This run uses the IHP SG13G2 PDK with a modified .lib file. The gates' delay, capacitance and power values were changed, so the results differ from those of the original IHP SG13G2. The other PDK files (.lef, .gds, wire RC) are unchanged.

<file path="src/rtl/jtag_pkg.sv">
// jtag_pkg: shared TAP state encodings and IR capture constants for the JTAG slice.
package jtag_pkg;

   typedef enum logic [3:0] {
      EXIT2_DR = 4'h0,
      EXIT1_DR = 4'h1,
      SHIFT_DR = 4'h2,
      PAUSE_DR = 4'h3,
      SEL_IR   = 4'h4,
      UPD_DR   = 4'h5,
      CAP_DR   = 4'h6,
      SEL_DR   = 4'h7,
      EXIT2_IR = 4'h8,
      EXIT1_IR = 4'h9,
      SHIFT_IR = 4'hA,
      PAUSE_IR = 4'hB,
      RTI      = 4'hC,
      UPD_IR   = 4'hD,
      CAP_IR   = 4'hE,
      TLR      = 4'hF
   } tap_state_t;

   localparam logic [1:0] IR_CAPTURE_LSBS = 2'b01;

   function automatic logic isShift(input tap_state_t s);
      return (s == SHIFT_IR) || (s == SHIFT_DR);
   endfunction

endpackage

</file>
<file path="src/rtl/jtag_tap_fsm.sv">
// jtag_tap_fsm: 16-state IEEE 1149.1 TAP controller, advanced by TMS on rising TCLK.
module jtag_tap_fsm
   import jtag_pkg::*;
(
   input  logic       TCLK,
   input  logic       TRESETN,
   input  logic       TMS,
   output tap_state_t state
);

   tap_state_t nextState;

   always_ff @(posedge TCLK or negedge TRESETN)
      if (!TRESETN) state <= TLR;
      else          state <= nextState;

   always_comb begin
      nextState = state;
      unique case (state)
         TLR:      nextState = TMS ? TLR      : RTI;
         RTI:      nextState = TMS ? SEL_DR   : RTI;
         SEL_DR:   nextState = TMS ? SEL_IR   : CAP_DR;
         SEL_IR:   nextState = TMS ? TLR      : CAP_IR;
         CAP_DR:   nextState = TMS ? EXIT1_DR : SHIFT_DR;
         SHIFT_DR: nextState = TMS ? EXIT1_DR : SHIFT_DR;
         EXIT1_DR: nextState = TMS ? UPD_DR   : PAUSE_DR;
         PAUSE_DR: nextState = TMS ? EXIT2_DR : PAUSE_DR;
         EXIT2_DR: nextState = TMS ? UPD_DR   : SHIFT_DR;
         UPD_DR:   nextState = TMS ? SEL_DR   : RTI;
         CAP_IR:   nextState = TMS ? EXIT1_IR : SHIFT_IR;
         SHIFT_IR: nextState = TMS ? EXIT1_IR : SHIFT_IR;
         EXIT1_IR: nextState = TMS ? UPD_IR   : PAUSE_IR;
         PAUSE_IR: nextState = TMS ? EXIT2_IR : PAUSE_IR;
         EXIT2_IR: nextState = TMS ? UPD_IR   : SHIFT_IR;
         UPD_IR:   nextState = TMS ? SEL_DR   : RTI;
         default:  nextState = TLR;
      endcase
   end

endmodule

</file>
<file path="src/rtl/jtag_tap_ir.sv">
// jtag_tap_ir: TAP controller with integrated instruction register and falling-edge TDO.
// Define JTAG_IR_CAPTURE_STATUS_EN to capture status_in into the upper IR bits on CAPTURE_IR.
module jtag_tap_ir
   import jtag_pkg::*;
#(
   parameter int              IR_W     = 8,
   parameter logic [IR_W-1:0] IR_RESET = '1
) (
   input  logic            TCLK,
   input  logic            TRESETN,
   input  logic            TMS,
   input  logic            TDI,
   input  logic            dr_tdo,
   input  logic [IR_W-3:0] status_in,
   output logic            TDO,
   output logic            TDO_EN,
   output logic [IR_W-1:0] ir_out,
   output logic [3:0]      tap_state,
   output logic            capture_dr,
   output logic            shift_dr,
   output logic            update_dr,
   output logic            tlr
);

   tap_state_t      state;
   logic [IR_W-1:0] irShift;
   logic [IR_W-1:0] captureVal;

   jtag_tap_fsm uFsm (
      .TCLK    (TCLK),
      .TRESETN (TRESETN),
      .TMS     (TMS),
      .state   (state)
   );

`ifdef JTAG_IR_CAPTURE_STATUS_EN
   assign captureVal = IR_W'({status_in, IR_CAPTURE_LSBS});
`else
   // status_in is deliberately masked so a tied-off port costs nothing
   assign captureVal = IR_W'({status_in & '0, IR_CAPTURE_LSBS});
`endif

   always_ff @(posedge TCLK or negedge TRESETN)
      if (!TRESETN)               irShift <= '0;
      else if (state == CAP_IR)   irShift <= captureVal;
      else if (state == SHIFT_IR) irShift <= {TDI, irShift[IR_W-1:1]};

   // Falling-edge retime keeps TDO stable across the host's rising-edge sample
   always_ff @(negedge TCLK or negedge TRESETN)
      if (!TRESETN) begin
         ir_out <= IR_RESET;
         TDO    <= 1'b0;
         TDO_EN <= 1'b0;
      end else begin
         ir_out <= (state == UPD_IR) ? irShift : (state == TLR) ? IR_RESET : ir_out;
         TDO    <= (state == SHIFT_IR) ? irShift[0] : (state == SHIFT_DR) ? dr_tdo : 1'b0;
         TDO_EN <= isShift(state);
      end

   assign tap_state  = state;
   assign capture_dr = state == CAP_DR;
   assign shift_dr   = state == SHIFT_DR;
   assign update_dr  = state == UPD_DR;
   assign tlr        = state == TLR;

endmodule

</file>
<file path="config.mk">
export PLATFORM = ihp-sg13g2
export DESIGN_NAME = jtag_tap_ir
export DESIGN_NICKNAME = d
export VERILOG_FILES = /design/src/rtl/jtag_pkg.sv /design/src/rtl/jtag_tap_fsm.sv /design/src/rtl/jtag_tap_ir.sv
export SDC_FILE = /design/constraint.sdc
export NUM_CORES = 1
export LEC_CHECK = 0
export BUFFER_PORTS_ARGS = -buffer_cell sg13g2_buf_1
export CAP_MARGIN = 0
export CORE_AREA = 20 20 83 86
export CTS_BUF_LIST = sg13g2_buf_8 sg13g2_buf_16
export DETAILED_ROUTE_END_ITERATION = 8
export DIE_AREA = 0 0 103 106
export HOLD_SLACK_MARGIN = 0.08
export LIB_FILES = /design/modified/sg13g2_stdcell_typ_1p20V_25C.lib
export PLACE_DENSITY = 0.71
export SYNTH_ARGS = -nofsm -noshare
export SYNTH_HDL_FRONTEND = slang
export SYNTH_SLANG_ARGS = --single-unit
export TNS_END_PERCENT = 30
</file>
<file path="constraint.sdc">
create_clock -name TCLK -period 2.2 [get_ports TCLK]
set_input_delay 0.22 -clock TCLK [delete_from_list [all_inputs] [get_ports TCLK]]
set_output_delay 0.22 -clock TCLK [all_outputs]
set_load 0.05 [all_outputs]
</file>
<file path="ihp-sg13g2_excerpts/config.mk">
# Some lines of ihp-sg13g2/config.mk
# A value set with ?= is a default, which the design's own settings replace.
export DONT_USE_CELLS += \
sg13g2_lgcp_1 \
sg13g2_sighold \
sg13g2_slgcp_1 \
sg13g2_dfrbp_2
export IO_PLACER_V ?= Metal2
export IO_PLACER_H ?= Metal3
export MIN_ROUTING_LAYER    ?= Metal2
export MAX_ROUTING_LAYER    ?= Metal5
</file>
<file path="ihp-sg13g2_excerpts/tech.lef">
# Some lines of ihp-sg13g2/lef/sg13g2_tech.lef
LAYER Metal2
  TYPE ROUTING ;
  DIRECTION VERTICAL ;
  PITCH 0.48 ;
  WIDTH 0.20 ;
END Metal2
LAYER Metal3
  TYPE ROUTING ;
  DIRECTION HORIZONTAL ;
  PITCH 0.42 ;
  WIDTH 0.20 ;
END Metal3
LAYER Metal4
  TYPE ROUTING ;
  DIRECTION VERTICAL ;
  PITCH 0.48 ;
  WIDTH 0.20 ;
END Metal4
LAYER Metal5
  TYPE ROUTING ;
  DIRECTION HORIZONTAL ;
  PITCH 0.42 ;
  WIDTH 0.20 ;
END Metal5
# Some lines of ihp-sg13g2/lef/sg13g2_stdcell.lef
SITE CoreSite
  CLASS CORE ;
  SIZE 0.48 BY 3.78 ;
END CoreSite
</file>
<file path="ihp-sg13g2_excerpts/setRC.tcl">
# Some lines of ihp-sg13g2/setRC.tcl
# Resistance in kohm and capacitance in pF, per um of wire. Final timing uses extracted values instead.
set_layer_rc -layer Metal2 -resistance 2.53519E-03 -capacitance 1.69121E-04
set_layer_rc -layer Metal3 -resistance 1.54329E-03 -capacitance 1.82832E-04
set_layer_rc -layer Metal4 -resistance 6.31424E-04 -capacitance 1.66454E-04
set_layer_rc -layer Metal5 -resistance 6.84051E-04 -capacitance 8.57431E-05
set_wire_rc -signal -resistance 2.07259E-03 -capacitance 1.73072E-04
set_wire_rc -clock -resistance 2.48603E-03 -capacitance 1.44812E-04
</file>
<file path="ihp-sg13g2_excerpts/modified/cells.lib">
/* modified .lib (not the original values) */
/* Excerpt of the modified library that the flow read. Cells: for some kinds of gate, the type with
   the most instances after synthesis (run 1). The tables are samples, cut to their first index
   points. Everything else is left out. */
/* /design/modified/sg13g2_stdcell_typ_1p20V_25C.lib (modified) */
library (sg13g2_stdcell_typ_1p20V_25C) {
  delay_model : table_lookup;
  capacitive_load_unit (1,pf);
  leakage_power_unit : "1pW";
  time_unit : "1ns";
  voltage_unit : "1V";
  input_threshold_pct_fall : 50;
  input_threshold_pct_rise : 50;
  nom_voltage : 1.2;
  output_threshold_pct_fall : 50;
  output_threshold_pct_rise : 50;
  slew_lower_threshold_pct_fall : 20;
  slew_lower_threshold_pct_rise : 20;
  slew_upper_threshold_pct_fall : 80;
  slew_upper_threshold_pct_rise : 80;
  power_lut_template (POWER_7x7ds1) {
    variable_1 : input_transition_time;
    variable_2 : total_output_net_capacitance;
  }
  lu_table_template (TIMING_DELAY_7x7ds1) {
    variable_1 : input_net_transition;
    variable_2 : total_output_net_capacitance;
  }
  power_lut_template (passive_POWER_7x1ds1) {
    variable_1 : input_transition_time;
  }
  cell (sg13g2_a21oi_1) {
    area : 9.072;
    cell_leakage_power : 192.321;
    pin (Y) {
      direction : "output";
      function : "!((A1*A2)+B1)";
      timing () {
        related_pin : "A1";
        timing_sense : negative_unate;
        timing_type : combinational;
        cell_rise (TIMING_DELAY_7x7ds1) {
          index_1 ("0.0186, 0.0966");
          index_2 ("0.001, 0.0234");
          values ( \
            "0.0314298, 0.119731", \
            "0.048674, 0.141479" \
          );
        }
      }
    }
    pin (A1) {
      direction : "input";
      capacitance : 0.00277281;
    }
    pin (A2) {
      direction : "input";
      capacitance : 0.00280553;
    }
    pin (B1) {
      direction : "input";
      capacitance : 0.00264803;
    }
  }
  cell (sg13g2_and2_1) {
    area : 9.072;
    cell_leakage_power : 151.371;
    pin (X) {
      direction : "output";
      function : "(A*B)";
      timing () {
        related_pin : "A";
        timing_sense : positive_unate;
        timing_type : combinational;
        cell_rise (TIMING_DELAY_7x7ds1) {
          index_1 ("0.0186, 0.0966, 0.174");
          index_2 ("0.001, 0.0234, 0.039");
          values ( \
            "0.0358006, 0.0729443, 0.0965439", \
            "0.0531831, 0.0908523, 0.114411", \
            "0.0645899, 0.102705, 0.126386" \
          );
        }
      }
    }
    pin (A) {
      direction : "input";
      capacitance : 0.00246628;
    }
    pin (B) {
      direction : "input";
      capacitance : 0.00246004;
    }
  }
  cell (sg13g2_buf_8) {
    area : 23.5872;
    cell_leakage_power : 1184.5;
    pin (X) {
      direction : "output";
      function : "A";
      timing () {
        related_pin : "A";
        timing_sense : positive_unate;
        timing_type : combinational;
        cell_rise (TIMING_DELAY_7x7ds1) {
          index_1 ("0.0186, 0.0966");
          index_2 ("0.001, 0.1872");
          values ( \
            "0.0419028, 0.0965332", \
            "0.0702589, 0.125771" \
          );
        }
      }
    }
    pin (A) {
      direction : "input";
      capacitance : 0.0107929;
    }
  }
  cell (sg13g2_dfrbpq_1) {
    area : 48.9888;
    cell_leakage_power : 413.518;
    pin (Q) {
      direction : "output";
      function : "IQ";
      timing () {
        related_pin : "CLK";
        timing_sense : non_unate;
        timing_type : rising_edge;
        cell_rise (TIMING_DELAY_7x7ds1) {
          index_1 ("0.0186, 0.0966");
          index_2 ("0.001, 0.0234, 0.039");
          values ( \
            "0.134428, 0.190538, 0.22779", \
            "0.166739, 0.223344, 0.260695" \
          );
        }
      }
    }
    pin (CLK) {
      direction : "input";
      capacitance : 0.00321283;
      internal_power () {
        rise_power (passive_POWER_7x1ds1) {
          index_1 ("0.0186, 0.0966, 0.174");
          values ( \
            "0.00894791, 0.00863501, 0.00865639" \
          );
        }
      }
    }
    pin (D) {
      direction : "input";
      capacitance : 0.00164676;
    }
    pin (RESET_B) {
      direction : "input";
      capacitance : 0.00590053;
    }
    ff (IQ,IQN) {
      clear : "RESET_B'";
      clocked_on : "CLK";
      next_state : "D";
    }
  }
  cell (sg13g2_inv_1) {
    area : 5.4432;
    cell_leakage_power : 66.1534;
    pin (Y) {
      direction : "output";
      function : "!(A)";
      timing () {
        related_pin : "A";
        timing_sense : negative_unate;
        timing_type : combinational;
        cell_rise (TIMING_DELAY_7x7ds1) {
          index_1 ("0.0186, 0.0966");
          index_2 ("0.001, 0.0234");
          values ( \
            "0.0125445, 0.0517871", \
            "0.0242984, 0.0777012" \
          );
        }
      }
    }
    pin (A) {
      direction : "input";
      capacitance : 0.00375636;
    }
  }
  cell (sg13g2_mux2_1) {
    area : 18.144;
    cell_leakage_power : 295.607;
    pin (X) {
      direction : "output";
      function : "(!S*A0)+(S*A1)";
      timing () {
        related_pin : "A0";
        timing_sense : positive_unate;
        timing_type : combinational;
        cell_rise (TIMING_DELAY_7x7ds1) {
          index_1 ("0.0186, 0.0966");
          index_2 ("0.001, 0.0234");
          values ( \
            "0.0482127, 0.0913093", \
            "0.0698852, 0.113185" \
          );
        }
      }
      internal_power () {
        related_pin : "S";
        rise_power (POWER_7x7ds1) {
          index_1 ("0.0186, 0.0966, 0.174");
          index_2 ("0.001, 0.0234");
          values ( \
            "0.00635374, 0.00662016", \
            "0.0062898, 0.00654271", \
            "0.00626796, 0.00647131" \
          );
        }
      }
    }
    pin (A0) {
      direction : "input";
      capacitance : 0.0035313;
    }
    pin (A1) {
      direction : "input";
      capacitance : 0.00366345;
    }
    pin (S) {
      direction : "input";
      capacitance : 0.00641389;
    }
  }
  cell (sg13g2_nand3b_1) {
    area : 12.7008;
    cell_leakage_power : 130.488;
    pin (Y) {
      direction : "output";
      function : "!(!A_N*B*C)";
      timing () {
        related_pin : "A_N";
        timing_sense : positive_unate;
        timing_type : combinational;
        cell_rise (TIMING_DELAY_7x7ds1) {
          index_1 ("0.0186, 0.0966");
          index_2 ("0.001, 0.0234, 0.039");
          values ( \
            "0.0516134, 0.11233, 0.153062", \
            "0.0830462, 0.144358, 0.185227" \
          );
        }
      }
      internal_power () {
        related_pin : "C";
        rise_power (POWER_7x7ds1) {
          index_1 ("0.0186, 0.0966");
          index_2 ("0.001, 0.0234, 0.039");
          values ( \
            "0.00163013, 0.00164148, 0.00161773", \
            "0.00149386, 0.00157226, 0.00156087" \
          );
        }
      }
    }
    pin (A_N) {
      direction : "input";
      capacitance : 0.00235591;
    }
    pin (B) {
      direction : "input";
      capacitance : 0.00315148;
    }
    pin (C) {
      direction : "input";
      capacitance : 0.00316923;
    }
  }
  cell (sg13g2_nor2_1) {
    area : 7.2576;
    cell_leakage_power : 132.678;
    pin (Y) {
      direction : "output";
      function : "!(A+B)";
      timing () {
        related_pin : "A";
        timing_sense : negative_unate;
        timing_type : combinational;
        cell_rise (TIMING_DELAY_7x7ds1) {
          index_1 ("0.0186, 0.0966");
          index_2 ("0.001, 0.0234");
          values ( \
            "0.0293635, 0.121042", \
            "0.0459274, 0.142828" \
          );
        }
      }
    }
    pin (A) {
      direction : "input";
      capacitance : 0.00413532;
    }
    pin (B) {
      direction : "input";
      capacitance : 0.00396992;
    }
  }
  cell (sg13g2_o21ai_1) {
    area : 9.072;
    cell_leakage_power : 151.968;
    pin (Y) {
      direction : "output";
      function : "!((A1+A2)*B1)";
      timing () {
        related_pin : "A1";
        timing_sense : negative_unate;
        timing_type : combinational;
        cell_rise (TIMING_DELAY_7x7ds1) {
          index_1 ("0.0186, 0.0966");
          index_2 ("0.001, 0.0234, 0.039");
          values ( \
            "0.0648363, 0.216918, 0.321054", \
            "0.0924879, 0.248351, 0.352762" \
          );
        }
      }
    }
    pin (A1) {
      direction : "input";
      capacitance : 0.00337155;
    }
    pin (A2) {
      direction : "input";
      capacitance : 0.0033406;
    }
    pin (B1) {
      direction : "input";
      capacitance : 0.00320963;
    }
  }
}
</file>
The following results are with the modified .lib, not the original.
== Word level (Yosys, flattened, before mapping) ==
Index checks and enable logic that the tools add are counted.

* Bits of input ports: 11
* Logic and storage cells: 46
* Register bits: 22
* Output and inout port bits: 18

* Reduce and logical (&&, ||, !) cells: 7
* Equal/unequal tests: 15
* Muxes and demuxes: 19

{| class="wikitable"
|+ Operators by type and width
! cell !! number
|-
| $pmux W4 S12 || 1
|-
| $eq A4 B4 Y1 const B || 8
|-
| $mux W8 || 4
|-
| $eq A4 B3 Y1 const B || 4
|-
| $mux W2 || 6
|-
| $mux W3 || 4
|-
| $eq A4 B2 Y1 const B || 2
|-
| $eq A4 B1 Y1 const B || 1
|-
| $logic_not A4 Y1 || 1
|-
| $mux W4 || 1
|-
| $reduce_bool A2 Y1 || 2
|-
| $reduce_or A2 Y1 || 2
|-
| $mux W1 || 3
|-
| $reduce_or A3 Y1 || 1
|-
| $logic_or A1 B1 Y1 || 1
|}

== Longest topological paths before layout ==
Gate-level depths: netlist (run 1).

* Depth in word-level cells: 3
* Depth in mapped cells: 5
* Depth with buffers taken out: 3

== Cells and area by module ==
From an unflattened synthesis (run 1), not the netlist that was laid out.

* Cells, all modules: 98
* Area total of the unflattened synthesis: 1872.4 µm²

{| class="wikitable"
|+ Modules (own cells, without submodules)
! module !! times used !! area each (µm²) !! cells each !! seq. area each (µm²)
|-
| jtag_tap_ir || 1 || 1520.5 || 76 || 881.8
|-
| jtag_tap_fsm || 1 || 352.0 || 22 || 196.0
|}

== Use of the excerpt's cells after synthesis (run 1) ==
{| class="wikitable"
|+ Instances and area
! cell type !! number !! area (µm²)
|-
| dfrbpq_1 || 22 || 1077.8
|-
| inv_1 || 14 || 76.2
|-
| o21ai_1 || 11 || 99.8
|-
| and2_1 || 10 || 90.7
|-
| mux2_1 || 8 || 145.2
|-
| nand3b_1 || 8 || 101.6
|-
| nor2_1 || 5 || 36.3
|-
| buf_8 || 2 || 47.2
|-
| a21oi_1 || 2 || 18.1
|-
| other types (11) || 20 || 206.8
|-
| total || 102 || 1899.7
|}

The following results are with the modified .lib, not the original.
==> results of run 1 <==
cell families (layout without fill, tap and decap cells):
| logic type | after synthesis | in the layout | synth area share |
|---|---|---|---|
| AO/OA/AOI/OAI | 14 | 14 | 0.06877 |
| buffers and inverters | 19 | 63 | 0.08405 |
| flip-flops | 22 | 22 | 0.5673 |
| multiplexers | 9 | 9 | 0.08691 |
| AND/OR/NAND/NOR | 38 | 38 | 0.1929 |
flip-flops by register name, indices dropped and copies added (netlist names):
register    count
TDO             1
TDO_EN          1
uFsm.state      4
ir_out          8
irShift         8
worst min-delay path by stage:
stage / from / cells past startpoint / to
after floorplan: irShift[1] / 1 / irShift[1]
after global placement: ir_out[5] / 2 / ir_out[5]
after detailed placement: ir_out[3] / 2 / ir_out[3]
after CTS: ir_out[3] / 2 / ir_out[3]
after global routing: ir_out[3] / 2 / ir_out[3]
final: ir_out[2] / 2 / ir_out[2]
cell usage in the layout, fill, tap and decap left out, drive strengths merged:
master	count
a21o	1
a21oi	2
and2	10
buf	38
dfrbpq	22
inv	25
mux2	9
nand2	4
nand2b	3
nand3	1
nand3b	8
nor2	5
nor2b	2
nor3	4
nor4	1
o21ai	11
worst max-delay path: stages (launching register included):
cell	delay, ns
dfrbpq_1	0.16
nor3_2	0.16
buf_1	0.15
nand3b_1	0.11
o21ai_1	0.05
power by group through the flow:
stage | Sequential [uW] | Clock [uW] | Combinational [uW]
5_1_grt | 684 | 316 | 661
2_1_floorplan | 697 | 24.4 | 472
3_3_place_gp | 671 | 24.4 | 595
6_report | 671 | 289 | 599
4_1_cts | 674 | 293 | 609
3_5_place_dp | 676 | 24.4 | 607
cell usage after synthesis, types with 2 or more instances:
cell type,n,share of area
dfrbpq_1,22,0.57
inv_1,14,0.040
o21ai_1,11,0.053
and2_1,10,0.048
mux2_1,8,0.076
nand3b_1,8,0.053
nor2_1,5,0.019
nand2_1,4,0.015
nand2b_1,3,0.014
nor3_1,3,0.014
a21oi_1,2,0.0096
buf_4,2,0.015
buf_8,2,0.025
nor2b_1,2,0.0096
routing by layer:
metal   track usage  wire [um]  vias to the layer above
Metal4            0         13                        0
Metal5            0          0                        -
Metal2       0.1237       1772                      317
Metal3      0.05892       1165                        2
Metal1            -          -                      440
stage by stage:
step	hold WS (ns)	setup slack, ns	power (uW)
2_1_floorplan	0.2366	0.4331	1194
3_3_place_gp	0.2433	0.3723	1290
3_5_place_dp	0.2466	0.3548	1307
4_1_cts	0.2503	0.3746	1576
5_1_grt	0.2573	0.3086	1662
6_report	0.2484	0.3722	1559
final cells by class:
class / count / area [um^2] / share of cell area
sequential: 22 / 1078 / 0.4825
multi-input combinational: 61 / 662.3 / 0.2965
timing repair buffer: 33 / 239.5 / 0.1072
clock buffer: 5 / 117.9 / 0.05280
inverter: 13 / 70.76 / 0.03168
clock inverter: 12 / 65.32 / 0.02924
==> flow_summary.json, run 1 <==
{
  "outcome": "finished, final reports clean",
  "fin_util": 0.5918,
  "p_switching_uw": 628.3,
  "internal-power_uw": 930.8,
  "reg2reg_from": "uFsm.state[2]",
  "end_kind": "flip-flop",
  "drcViolationCount": 0,
  "r2r_cells": 4,
  "path_max_fanout": 8,
  "cp-start-kind": "flip-flop",
  "track_usage": 0.04316,
  "fp.dieW_um": 103,
  "synth_warnings": 1,
  "dp.final_hpwl_um": 2368,
  "crit_type": "flip-flop to flip-flop",
  "ios": 29,
  "ir_drop_mv": 3.505,
  "cts_resized": 0,
  "fp.coreArea_um2": 3774,
  "synth.net_count": 113,
  "max_slew_margin": 0.9285,
  "diodes": 0,
  "ys_seq_area_frac": 0.5673,
  "cts_setup_buffers": 0,
  "clkSlewWorstSetupHoldPaths_ns": 0.02,
  "num_vias": 759,
  "drive_above_1_share": 0.04795,
  "p_clk_frac": 0.185,
  "crit_arrival_ns": 0.75,
  "grt_overflow": 0,
  "avgSynthCellArea_um2": 18.62,
  "rsz0062_at_grt": "no",
  "power_frac_comb": 0.384,
  "htreeDepth": 2,
  "ys_types": 20,
  "initial_core_util": 0.5034,
  "clock_latency_ns": 0.14,
  "drv_fanout": 0,
  "cap_violations": 0,
  "clock_skew_ns": 0.02979,
  "grt_pass1_wl_um": 5083,
  "numCtsBuffers": 5,
  "worstReg2RegEnd": "ir_out[4]",
  "p_per_area_nw_per_um2": 698.1,
  "hold_path_class": "flip-flop to flip-flop",
  "wire_per_inst_um": 20.21,
  "vias_per_cell": 5.199,
  "p_leak_uw": 0.1400,
  "crit_path_end": "ir_out[4]",
  "place_inst": 130,
  "seq_power_share": 0.430,
  "globalplace.congestion": 0.5131,
  "cts_buffer_depth": 2,
  "ant_nets": 0,
  "cts_sinks": 22,
  "final.setup.tns_ns": 0,
  "fin_cells": 146,
  "taps": 0,
  "drt_iter0_markers": 34,
  "reg2reg_slack_ns": 0.37,
  "dr.pass1.iters": 4,
  "grt_pass1_vias": 839,
  "synth_area_um2": 1900,
  "cts_tree": "done",
  "die_h_um": 106,
  "slew_violations": 0,
  "final_hold_viol_count": 0,
  "dpl_cell_area_um2": 2056,
  "critPathLaunch": "uFsm.state[2]",
  "final_nets": 157,
  "rows": 16,
  "nFillCells": 217,
  "dieArea_um2": 10920,
  "worstMarginPinSlew_ns": 0.1792,
  "syn_inst": 102,
  "finalWirelength_um": 2950,
  "critical_path_required_ns": 1.12,
  "io_buffer_count": 22,
  "clock-root-buffer": "buf_8",
  "synth_ff_type": "dfrbpq_1",
  "area_growth_pct": 17.57,
  "grt_max_degree": 9,
  "antenna_found_initial": 0,
  "swShare": 0.4030,
  "cts-hold-fix-buffers": 0,
  "ys_ff_latch": 22,
  "setup_viol": 0,
  "final_area_um2": 2234
}
(Power assumes the default switching activity.)
==> run 2: changes to the inputs <==
Settings changed: ABC_AREA from default to 1, CORE_AREA 20 20 83 86 to default, CORE_MARGIN from default to 20, CORE_UTILIZATION from default to 53, DIE_AREA 0 0 103 106 to default, PLACE_DENSITY 0.71 to 0.76.
Clock period 2.2 ns to 1.8 ns, I/O delays scaled along.
The following results are with the modified .lib, not the original.
==> flow_summary.json, run 2 <==
{
  "outcome": "finished, final reports clean",
  "cts_buffer_depth": 2,
  "end_kind": "output port",
  "cap_violations": 0,
  "cp-start-kind": "flip-flop",
  "num_vias": 954,
  "power_frac_comb": 0.413,
  "crit_type": "flip-flop to output port",
  "slew_violations": 0,
  "cts-hold-fix-buffers": 0,
  "critical_path_required_ns": 1.62,
  "worstMarginPinSlew_ns": 0.1942,
  "ant_nets": 0,
  "r2r_cells": 5,
  "seq_power_share": 0.408,
  "clock-root-buffer": "buf_8",
  "area_growth_pct": 15.57,
  "final_hold_viol_count": 0,
  "reg2reg_slack_ns": 0.29,
  "max_slew_margin": 0.9225,
  "min-delay-start": "irShift[0]",
  "synth.net_count": 156,
  "drv_fanout": 0,
  "die_h_um": 102.7,
  "synth_common_cells": "nor2_1 (34), inv_1 (32), dfrbpq_1 (22)",
  "cts_resized": 0,
  "track_usage": 0.05252,
  "clock_latency_ns": 0.13,
  "grt_pass1_wl_um": 6271,
  "drcViolationCount": 0,
  "dr.pass1.iters": 4,
  "yosysMostFrequentCell": "nor2_1",
  "fp.coreArea_um2": 3538,
  "vias_per_cell": 5.102,
  "taps": 0,
  "final_common_cell": "inv_1",
  "final_area_um2": 2411,
  "p_leak_uw": 0.1077,
  "grt_overflow": 0,
  "wire_per_inst_um": 19.13,
  "setup_viol": 0,
  "p_switching_uw": 886.2,
  "initial_core_util": 0.5897,
  "synth_ff_type": "dfrbpq_1",
  "worstReg2RegEnd": "ir_out[0]",
  "syn_inst": 145,
  "ios": 29,
  "ir_drop_mv": 3.942,
  "drt_iter0_markers": 50,
  "avgSynthCellArea_um2": 14.39,
  "p_clk_frac": 0.179,
  "synth_warnings": 1,
  "p_per_area_nw_per_um2": 840.2,
  "dieArea_um2": 10560,
  "rsz0062_at_grt": "no",
  "netlist_top_cells_area": "dfrbpq_1 (52%), nor2_1 (12%), inv_1 (8.3%), a21oi_1 (8.3%), or2_1 (3.9%)",
  "synth_area_um2": 2087,
  "cts_sinks": 22,
  "clock_skew_ns": 0.02795,
  "globalplace.congestion": 0.4931,
  "grt_pass1_vias": 1027,
  "cts_tree": "done",
  "swShare": 0.4374,
  "yosys.area.top_type": "dfrbpq_1",
  "antenna_found_initial": 0,
  "finalWirelength_um": 3578,
  "dp.final_hpwl_um": 2900,
  "hold_slack_ns": 0.2433,
  "drive_above_1_share": 0.07487,
  "ys_seq_area_frac": 0.5165,
  "cts_setup_buffers": 0,
  "numCtsBuffers": 5,
  "crit_arrival_ns": 1.36,
  "final_cell_mix": "inv_1 (44), nor2_1 (34), buf_1 (27)",
  "io_buffer_count": 22,
  "fp.dieW_um": 102.7,
  "hold_depth": 2,
  "final_nets": 197,
  "synth_top_cell_area_share": 0.5165,
  "ys_types": 18,
  "path_max_fanout": 2,
  "clkSlewWorstSetupHoldPaths_ns": 0.02,
  "reg2reg_from": "uFsm.state[2]",
  "htreeDepth": 2,
  "diodes": 0,
  "hold-path-endpoint": "irShift[0]",
  "internal-power_uw": 1140,
  "grt_max_degree": 9,
  "ys_ff_latch": 22,
  "fin_util": 0.6815,
  "hold_path_class": "flip-flop to flip-flop",
  "final.setup.tns_ns": 0,
  "top_regs": "irShift (8), ir_out (8), uFsm.state (4)",
  "dpl_cell_area_um2": 2228,
  "rows": 15
}
## run 2: cell types whose count changed after synthesis, sizes merged, moves of 3 or more
cell    previous run  this run
nor2               5        35
inv               14        34
a21oi              2        19
o21ai             11         0
mux2               9         0
or2                0         9
nand3b             8         0
nand2              4        10
and2              10         6
nand2b             3         0
## run 2: kinds of logic (layout without fill, tap and decap cells)
logic type / after synthesis / in the layout / synth area share
AND/OR/NAND/NOR: 66 / 66 / 0.2635
buffers and inverters: 38 / 80 / 0.1374
flip-flops: 22 / 22 / 0.5165
AO/OA/AOI/OAI: 19 / 19 / 0.08261
## run 2: worst max-delay path, cell delays in order (launching register included)
cell and delay [ns]:
dfrbpq_1 0.15, inv_1 0.03, buf_1 0.15
## run 2: final cells by class
class | instances | area (um^2)
fillers | 188 | 1127
repair buffers | 29 | 228.6
inverters | 33 | 194.1
clock buffers | 5 | 117.9
flip-flops and latches | 22 | 1078
clock inverters | 13 | 70.76
multi-input cells | 85 | 722.1
## run 2: per-layer routing
metal   share of wire  wire, um  GRT usage  vias to the layer above
Metal1              -         -          -                      533
Metal2           0.56      2012     0.1404                      394
Metal3           0.41      1452    0.07797                       27
Metal4          0.032       114          0                        0
Metal5              0         0          0                        -
## run 2: how the worst max path moves through the flow
stage | from | endpoint | cells past startpoint
final | ir_out[3] | ir_out[3] | 2
after global routing | uFsm.state[2] | ir_out[0] | 5
after CTS | ir_out[3] | ir_out[3] | 2
after detailed placement | TRESETN | ir_out[1] | 2
after global placement | uFsm.state[2] | ir_out[6] | 5
after floorplan | uFsm.state[0] | ir_out[0] | 5
## run 2: metrics by stage
step / power, uW / instances / setup slack [ns]
floorplan: 1537 / 145 / 0.2440
global placement: 1675 / 170 / 0.2735
detailed placement: 1705 / 170 / 0.2698
CTS: 2045 / 187 / 0.2560
global route: 2180 / 187 / 0.2203
finish: 2026 / 187 / 0.2634
## run 2: power by group through the flow
stage	Combinational, uW	Sequential [uW]	Clock (uW)
after floorplan	659	848	29.8
after global placement	823	822	29.8
after detailed placement	844	831	29.8
after CTS	848	828	370
after global routing	939	840	400
final	837	826	363
